[src/rtl/multicycle_datapath.sv]
// multicycle_datapath
//   Multi-cycle MIPS-subset core: LW, SW, ADDI, BEQ, J, R-type ADD/SUB/AND/OR/SLT
//   and a HALT word (0xFFFFFFFF). Each instruction takes 3-5 states. Instruction
//   fetches and data accesses share one memory port with a req/ready handshake.
//
//   Optional feature: define MULTICYCLE_BNE_EN to decode BNE (opcode 0x05);
//   otherwise opcode 0x05 halts the core with illegal=1.
//
// Parameters
//   M        data/register/address width (>= 32)
//   N        register-address width (2^N registers)
//   RESET_PC PC after reset (word aligned)
//
// Ports
//   clk        clock, rising edge
//   rst        asynchronous reset, active low
//   mem_req    memory request, held until mem_ready
//   mem_we     1 = write, 0 = read (valid with mem_req)
//   mem_addr   byte address, word aligned
//   mem_wdata  store data (valid with mem_req & mem_we)
//   mem_rdata  read data, sampled when mem_req & mem_ready
//   mem_ready  transfer completes this cycle
//   pc         current PC
//   halted     core stopped (cleared only by reset)
//   illegal    halt caused by an unsupported opcode or funct
module multicycle_datapath #(
  parameter int unsigned  M        = 32,
  parameter int unsigned  N        = 5,
  parameter logic [M-1:0] RESET_PC = '0
) (
  input  logic         clk,
  input  logic         rst,
  output logic         mem_req,
  output logic         mem_we,
  output logic [M-1:0] mem_addr,
  output logic [M-1:0] mem_wdata,
  input  logic [M-1:0] mem_rdata,
  input  logic         mem_ready,
  output logic [M-1:0] pc,
  output logic         halted,
  output logic         illegal
);

  localparam int unsigned NREG = 1 << N;

  localparam logic [5:0] OP_RTYPE = 6'h00;
  localparam logic [5:0] OP_J     = 6'h02;
  localparam logic [5:0] OP_BEQ   = 6'h04;
`ifdef MULTICYCLE_BNE_EN
  localparam logic [5:0] OP_BNE   = 6'h05;
`endif
  localparam logic [5:0] OP_ADDI  = 6'h08;
  localparam logic [5:0] OP_LW    = 6'h23;
  localparam logic [5:0] OP_SW    = 6'h2B;

  localparam logic [5:0] FN_ADD = 6'h20;
  localparam logic [5:0] FN_SUB = 6'h22;
  localparam logic [5:0] FN_AND = 6'h24;
  localparam logic [5:0] FN_OR  = 6'h25;
  localparam logic [5:0] FN_SLT = 6'h2A;

  typedef enum logic [3:0] {
    S_FETCH, S_DECODE, S_MEMADR, S_MEMRD, S_MEMWR, S_MEMWB, S_EXEC,
    S_ALUWB, S_ADDIEX, S_ADDIWB, S_BRANCH, S_JUMP, S_HALT
  } state_t;

  state_t r_state;
  state_t w_next;

  logic [M-1:0] r_pc;
  logic [31:0]  r_ir;
  logic [M-1:0] r_a;
  logic [M-1:0] r_b;
  logic [M-1:0] r_aluout;
  logic [M-1:0] r_mdr;
  logic [M-1:0] r_regs [NREG];
  logic         r_halted;
  logic         r_illegal;
  logic         r_ill_cause;
  // Keeps the memory port quiet during reset and for the first edge after it.
  logic         r_active;

  logic [5:0]   w_op;
  logic [5:0]   w_funct;
  logic [N-1:0] w_rs;
  logic [N-1:0] w_rt;
  logic [N-1:0] w_rd;
  logic [M-1:0] w_sext;
  logic [M-1:0] w_rd_rs;
  logic [M-1:0] w_rd_rt;
  logic [M-1:0] w_br_target;
  logic [M-1:0] w_j_target;
  logic         w_br_taken;
  logic         w_is_halt;
  logic [M-1:0] w_alu;
  logic         w_funct_ok;
  logic         w_to_illegal;

  logic         w_req;
  logic         w_we;
  logic [M-1:0] w_addr;
  logic [M-1:0] w_wdata;
  logic         w_rf_we;
  logic [N-1:0] w_rf_waddr;
  logic [M-1:0] w_rf_wdata;

  logic         w_unused;

  // Instruction fields and derived operands
  assign w_op        = r_ir[31:26];
  assign w_funct     = r_ir[5:0];
  assign w_rs        = r_ir[21 +: N];
  assign w_rt        = r_ir[16 +: N];
  assign w_rd        = r_ir[11 +: N];
  assign w_sext      = {{(M-16){r_ir[15]}}, r_ir[15:0]};
  assign w_rd_rs     = (w_rs == '0) ? '0 : r_regs[w_rs];
  assign w_rd_rt     = (w_rt == '0) ? '0 : r_regs[w_rt];
  // r_pc already holds PC+4 once FETCH completes.
  assign w_br_target = r_pc + {w_sext[M-3:0], 2'b00};
  assign w_j_target  = {r_pc[M-1:28], r_ir[25:0], 2'b00};
  assign w_is_halt   = (r_ir == 32'hFFFF_FFFF);

`ifdef MULTICYCLE_BNE_EN
  assign w_br_taken = (w_op == OP_BNE) ? (r_a != r_b) : (r_a == r_b);
`else
  assign w_br_taken = (r_a == r_b);
`endif

  always_comb begin
    w_alu      = '0;
    w_funct_ok = 1'b1;
    case (w_funct)
      FN_ADD:  w_alu = r_a + r_b;
      FN_SUB:  w_alu = r_a - r_b;
      FN_AND:  w_alu = r_a & r_b;
      FN_OR:   w_alu = r_a | r_b;
      FN_SLT:  w_alu = {{(M-1){1'b0}}, ($signed(r_a) < $signed(r_b))};
      default: w_funct_ok = 1'b0;
    endcase
  end

  // FSM: state register
  always_ff @(posedge clk or negedge rst) begin
    if (!rst) r_state <= S_FETCH;
    else      r_state <= w_next;
  end

  // FSM: next state
  always_comb begin
    w_next       = r_state;
    w_to_illegal = 1'b0;
    case (r_state)
      S_FETCH:  if (w_req && mem_ready) w_next = S_DECODE;
      S_DECODE: begin
        if (w_is_halt) begin
          w_next = S_HALT;
        end else begin
          case (w_op)
            OP_LW, OP_SW: w_next = S_MEMADR;
            OP_RTYPE:     w_next = S_EXEC;
            OP_ADDI:      w_next = S_ADDIEX;
            OP_BEQ:       w_next = S_BRANCH;
`ifdef MULTICYCLE_BNE_EN
            OP_BNE:       w_next = S_BRANCH;
`endif
            OP_J:         w_next = S_JUMP;
            default: begin
              w_next       = S_HALT;
              w_to_illegal = 1'b1;
            end
          endcase
        end
      end
      S_MEMADR: w_next = (w_op == OP_LW) ? S_MEMRD : S_MEMWR;
      S_MEMRD:  if (w_req && mem_ready) w_next = S_MEMWB;
      S_MEMWR:  if (w_req && mem_ready) w_next = S_FETCH;
      S_MEMWB:  w_next = S_FETCH;
      S_EXEC: begin
        if (w_funct_ok) begin
          w_next = S_ALUWB;
        end else begin
          w_next       = S_HALT;
          w_to_illegal = 1'b1;
        end
      end
      S_ALUWB:  w_next = S_FETCH;
      S_ADDIEX: w_next = S_ADDIWB;
      S_ADDIWB: w_next = S_FETCH;
      S_BRANCH: w_next = S_FETCH;
      S_JUMP:   w_next = S_FETCH;
      S_HALT:   w_next = S_HALT;
      default:  w_next = S_FETCH;
    endcase
  end

  // FSM: outputs (memory port and register-file write port)
  always_comb begin
    w_req      = 1'b0;
    w_we       = 1'b0;
    w_addr     = '0;
    w_wdata    = '0;
    w_rf_we    = 1'b0;
    w_rf_waddr = '0;
    w_rf_wdata = '0;
    case (r_state)
      S_FETCH: begin
        w_req  = r_active;
        w_addr = r_active ? r_pc : '0;
      end
      S_MEMRD: begin
        w_req  = 1'b1;
        w_addr = r_aluout;
      end
      S_MEMWR: begin
        w_req   = 1'b1;
        w_we    = 1'b1;
        w_addr  = r_aluout;
        w_wdata = r_b;
      end
      S_MEMWB: begin
        w_rf_we    = 1'b1;
        w_rf_waddr = w_rt;
        w_rf_wdata = r_mdr;
      end
      S_ALUWB: begin
        w_rf_we    = 1'b1;
        w_rf_waddr = w_rd;
        w_rf_wdata = r_aluout;
      end
      S_ADDIWB: begin
        w_rf_we    = 1'b1;
        w_rf_waddr = w_rt;
        w_rf_wdata = r_aluout;
      end
      default: ;
    endcase
  end

  assign mem_req   = w_req;
  assign mem_we    = w_we;
  assign mem_addr  = {w_addr[M-1:2], 2'b00};
  assign mem_wdata = w_wdata;
  assign pc        = r_pc;
  assign halted    = r_halted;
  assign illegal   = r_illegal;

  // Datapath registers
  always_ff @(posedge clk or negedge rst) begin
    if (!rst) begin
      r_pc        <= RESET_PC;
      r_ir        <= '0;
      r_a         <= '0;
      r_b         <= '0;
      r_aluout    <= '0;
      r_mdr       <= '0;
      r_halted    <= 1'b0;
      r_illegal   <= 1'b0;
      r_ill_cause <= 1'b0;
      r_active    <= 1'b0;
    end else begin
      r_active <= 1'b1;
      if (w_to_illegal) r_ill_cause <= 1'b1;
      case (r_state)
        S_FETCH: begin
          if (w_req && mem_ready) begin
            r_ir <= mem_rdata[31:0];
            r_pc <= r_pc + M'(4);
          end
        end
        S_DECODE: begin
          r_a <= w_rd_rs;
          r_b <= w_rd_rt;
        end
        S_MEMADR: r_aluout <= r_a + w_sext;
        S_MEMRD:  if (w_req && mem_ready) r_mdr <= mem_rdata;
        S_EXEC:   r_aluout <= w_alu;
        S_ADDIEX: r_aluout <= r_a + w_sext;
        S_BRANCH: if (w_br_taken) r_pc <= w_br_target;
        S_JUMP:   r_pc <= w_j_target;
        S_HALT: begin
          // Flags follow the HALT state by one cycle.
          r_halted  <= 1'b1;
          r_illegal <= r_ill_cause;
        end
        default: ;
      endcase
    end
  end

  // Register file; register 0 is never written
  always_ff @(posedge clk or negedge rst) begin
    if (!rst) begin
      for (int unsigned i = 0; i < NREG; i++) r_regs[i] <= '0;
    end else if (w_rf_we && (w_rf_waddr != '0)) begin
      r_regs[w_rf_waddr] <= w_rf_wdata;
    end
  end

  // Shamt and the alignment bits of addresses are intentionally ignored.
  assign w_unused = ^{r_ir, w_addr[1:0]};

endmodule

[config.mk]
export PLATFORM = ihp-sg13g2
export DESIGN_NAME = multicycle_datapath
export DESIGN_NICKNAME = d
export VERILOG_FILES = /design/src/rtl/multicycle_datapath.sv
export SDC_FILE = /design/constraint.sdc
export NUM_CORES = 2
export LEC_CHECK = 0
export BUFFER_PORTS_ARGS = -buffer_cell sg13g2_buf_2
export CAP_MARGIN = 10
export CORE_MARGIN = 22
export CORE_UTILIZATION = 30
export CTS_BUF_LIST = sg13g2_buf_4 sg13g2_buf_8 sg13g2_buf_16
export DETAILED_ROUTE_END_ITERATION = 8
export GPL_TIMING_DRIVEN = 0
export HOLD_SLACK_MARGIN = 0.12
export MAX_ROUTING_LAYER = Metal4
export PLACE_DENSITY_LB_ADDON = 0.2
export SLEW_MARGIN = 30
export SYNTH_ARGS = -nofsm -noshare
export SYNTH_HDL_FRONTEND = slang
export SYNTH_SLANG_ARGS = --single-unit
[constraint.sdc]
create_clock -name clk -period 5.62 [get_ports clk]
set_clock_uncertainty 0.1 [all_clocks]
set_input_delay 0 -clock clk [delete_from_list [all_inputs] [get_ports clk]]
set_output_delay 0 -clock clk [all_outputs]
set_load 0.02 [all_outputs]
==> metrics.md <==
| Metric | Value |
|---|---|
| Synth area leader | dfrbpq_1 |
| Setup TNS | 0 ns |
| Hold Path Sink | halted |
| Reg clk slew, reported paths | about 0.03 ns |
| P&R area growth vs syn | 14.3% |
| Initial Util | 0.301 |
| Tap cells | 0 |
| Highest clock rate | ~0.21 GHz |
| Via/cell ratio | between 7 and 8 |
| Layout cell share with drive strength beyond 1 | 0.0574 |
| Max-slew headroom | 0.682 |
| Count leader, synth | dfrbpq_1 |
| Number of global-route vias before repair | about 64,000 |
| Outcome | finished, violations left |
| TritonRoute pass-1 iters | 8 |
| Largest family of logic cells by synthesized area | multiplexers |
| Register area | slightly below 0.06 mm2 |
| Maximum vdd drop | around 12 mV |
| Post-synth cell types | 39 |
| Final hold violation count | 0 |
| Startpoint types | flip-flop |
| CP Class | reg2reg |
| Max-fanout violation count | 2 |
| Hold Path Class | reg2reg |
| Metal3 wire len | around 220,000 um |
| Multiplexer share of the synthesized area | 0.174 |
| Tmin final | around 4.7 ns |
| First-pass GRT wire length | about 650,000 um |
| Top cells by count, synth | dfrbpq_1, o21ai_1, nand2_1 |
| Setup slack, reg-to-reg | approximately 0.96 ns |
| GRT Residual Overflow | 0 |
| Top-area cell type share of the netlist area | 0.458 |
| Port-buffer cells | approximately 130 |
| DP HPWL | between 400,000 and 500,000 um |
| Boundary Pins | approximately 140 |
| Place WS | approximately 0.95 ns |
| Final setup vio count | 0 |
| Most Frequent Cell on Critical Path | buf_1 |
| Reg2reg path depth | 12 |
| Clk Latency, worst-skew pair | approximately 0.45 ns |
| Sequential element share of the synthesized area | 0.458 |
| Worst Path Buf+Inv | 9 |
| Hold Crit Start | halted |
| Pwr/cell area | approximately 280 mW/mm2 |
| CTS Sinks | between 1,000 and 1,500 |
| Worst r2r src | r_ir[22] |
| Mapped Avg Cell Area | 17.6 um2 |
| NumNets Final | 8,545 |
| Cell family with most CP delay | buffers and inverters |
| CP Data Arrival Time | 4.86 ns |
| Multi-input logic area | between 0.06 and 0.07 mm2 |
| Inserted Clock Buffers | between 150 and 200 |
| CP Data Required Time | 5.81 ns |
| Leak | around 18,000 nW |
| Clock root buffer | buf_16 |
| Worst Setup Slack, final | 0.956 ns |
| Netlist Area Pre-Place | about 0.13 mm2 |
| Final period util | 0.830 |
| Post-Syn Instances | roughly 7,200 |
| Detail Route Antenna Nets | 0 |
| Die ar. | 0.484 mm2 |
| CTS tree | built |
| RSZ-0062 raised after global routing | no |
| DIE HEIGHT | ~700 um |
| Metal4 wire length | slightly below 40,000 um |
| Routed WL per cell | between 50 and 60 um |
| Failing checks | max-fanout violations |
| Compound-Gate Fraction of Synth Area | 0.154 |
| Final GP Congestion | between 0.6 and 0.7 |
| Top FF cell, synth | dfrbpq_1 |
| DRC viols | 0 |
| Syn. warnings | 1 |
| CP Max Fanout | 8 |
| Bufs on Longest Clock Path | 4 |
| Vias | 66,800 |
| Worst Tran Pin Value | between 0.7 and 0.8 ns |
| Antenna violations before repair | 10 |
| Max incr delay on CP | roughly 0.51 ns |
| Metal2 WL | roughly 230,000 um |
| Chip width | roughly 700 um |
| Xor/xnor cell area share of the yosys netlist | 0.0139 |
| GRT Util Overall | 0.174 |
| WHS Path Cells | 1 |
| Critical Path Slowest Stage Cell | buf_1 |
| WL final | between 400,000 and 500,000 um |
| Row count | ~170 |
| First DRT Iteration DRCs | about 6,600 |
| Simple-gate share of the synthesized area | 0.136 |
| Crit. End Element | flip-flop |
| CORE AREA | between 0.4 and 0.5 mm2 |
| Critical-path cell list | buf_1, buf_1, buf_1, buf_1, buf_1, buf_1, buf_1, buf_1, buf_1, a21oi_1, mux4_1, o21ai_1 |
| Cells taking the most area after synthesis | dfrbpq_1, mux4_1, o21ai_1 |
| Fin. max-slew vios | 0 |
| Largest net degree at the start of global routing | 17 |
| Number of fill cells | 27,000 |
| Max-cap check violation count | 0 |
| Capturing point of the worst reg2reg path | r_a[7] |
| Flops & latches, synth | between 1,000 and 1,500 |
| H-tree Lvls | 5 |
-- worst max path at each step --
| stage | start | to | slack, ns | cells after the start |
|---|---|---|---|---|
| 2_1_floorplan | r_state[1] | pc[29] | 3.33 | 18 |
| 6_report | r_ir[22] | r_a[7] | 0.96 | 12 |
| 3_5_place_dp | r_ir[22] | r_a[29] | 0.95 | 12 |
| 5_1_grt | r_ir[22] | r_a[29] | 0.70 | 12 |
| 4_1_cts | r_ir[22] | r_a[29] | 0.92 | 12 |
| 3_3_place_gp | rst | pc[5] | -10.68 | 1 |
-- report_power, final --
group / total (mW) / internal [mW] / switching (mW)
Clock: 8.38 / 5.42 / 2.95
Combinational: 18.4 / 7.57 / 10.8
Sequential: 14.3 / 13.6 / 0.692
Total: 41.1 / 26.6 / 14.5
-- cell type report --
class                   count  share of cell area
multi-input cells        4984               0.418
flip-flops and latches   1190               0.401
clock buffers             209              0.0652
repair buffers           1079              0.0596
plain buffers             907              0.0503
inverters                 145             0.00542
tie cells                   5            0.000249
diodes                      6            0.000224
clock inverters             1           0.0000499
-- state kept, by name, summed over array words and instances, names as in the netlist --
| register | count |
|---|---|
| r_a | 32 |
| r_ill_cause | 1 |
| pc | 30 |
| r_state | 4 |
| r_active | 1 |
| r_ir | 32 |
| r_regs | 992 |
| r_aluout | 32 |
| r_mdr | 32 |
| illegal | 1 |
| halted | 1 |
| r_b | 32 |
-- metrics by stage --
| stage | hold slack [ns] | power, mW | area [um2] | utilization | instances |
|---|---|---|---|---|---|
| after floorplan | -0.00299 | 25.1 | 127000 | - | 7231 |
| after global placement | 0.108 | 31.8 | 128000 | 0.304 | 7360 |
| after detailed placement | 0.107 | 32.4 | 135000 | 0.319 | 8243 |
| after CTS | 0.156 | 40.7 | 145000 | 0.344 | 8520 |
| after global routing | 0.192 | 42.4 | 145000 | 0.344 | 8522 |
| final | 0.187 | 41.1 | 146000 | 0.344 | 8526 |
-- cell families (layout without fill, tap and decap cells) --
kind of cell | after synthesis | after routing
AOI/OAI and AO/OA | 2049 | 2049
DFF | 1190 | 1190
and+or+nand+nor | 2146 | 2146
muxes | 667 | 667
other | 2 | 11
xor gates and xnor gates | 122 | 122
buffers and inverters | 1052 | 2341
-- per-layer routing --
metal   vias to the layer above  track usage  part of all wire
Metal5                        -            -                 0
Metal2                    33400        0.297              0.47
Metal4                        0       0.0101             0.080
Metal3                     3531        0.207              0.45
Metal1                    29800            -                 -
-- placed cells by master (no fill, tap or decap), drive strengths merged, types with 36 or more instances in the layout --
cell type,n
buf,2128
dfrbpq,1190
o21ai,950
nand2,843
a21oi,756
nor2,631
mux4,502
a22oi,209
nor2b,201
mux2,165
inv,146
nor3,99
xnor2,86
a221oi,84
nand2b,80
nand3,74
dlygate4sd3,67
a21o,50
and2,46
nor4,39
nand4,38
xor2,36
-- repair_timing --
item	in CTS	in global routing
hold buffers	67	0
setup buffers	0	0
endpoints found under the hold margin	78	0
resized for setup	0	0
Power figures use the tool's default switching activity.
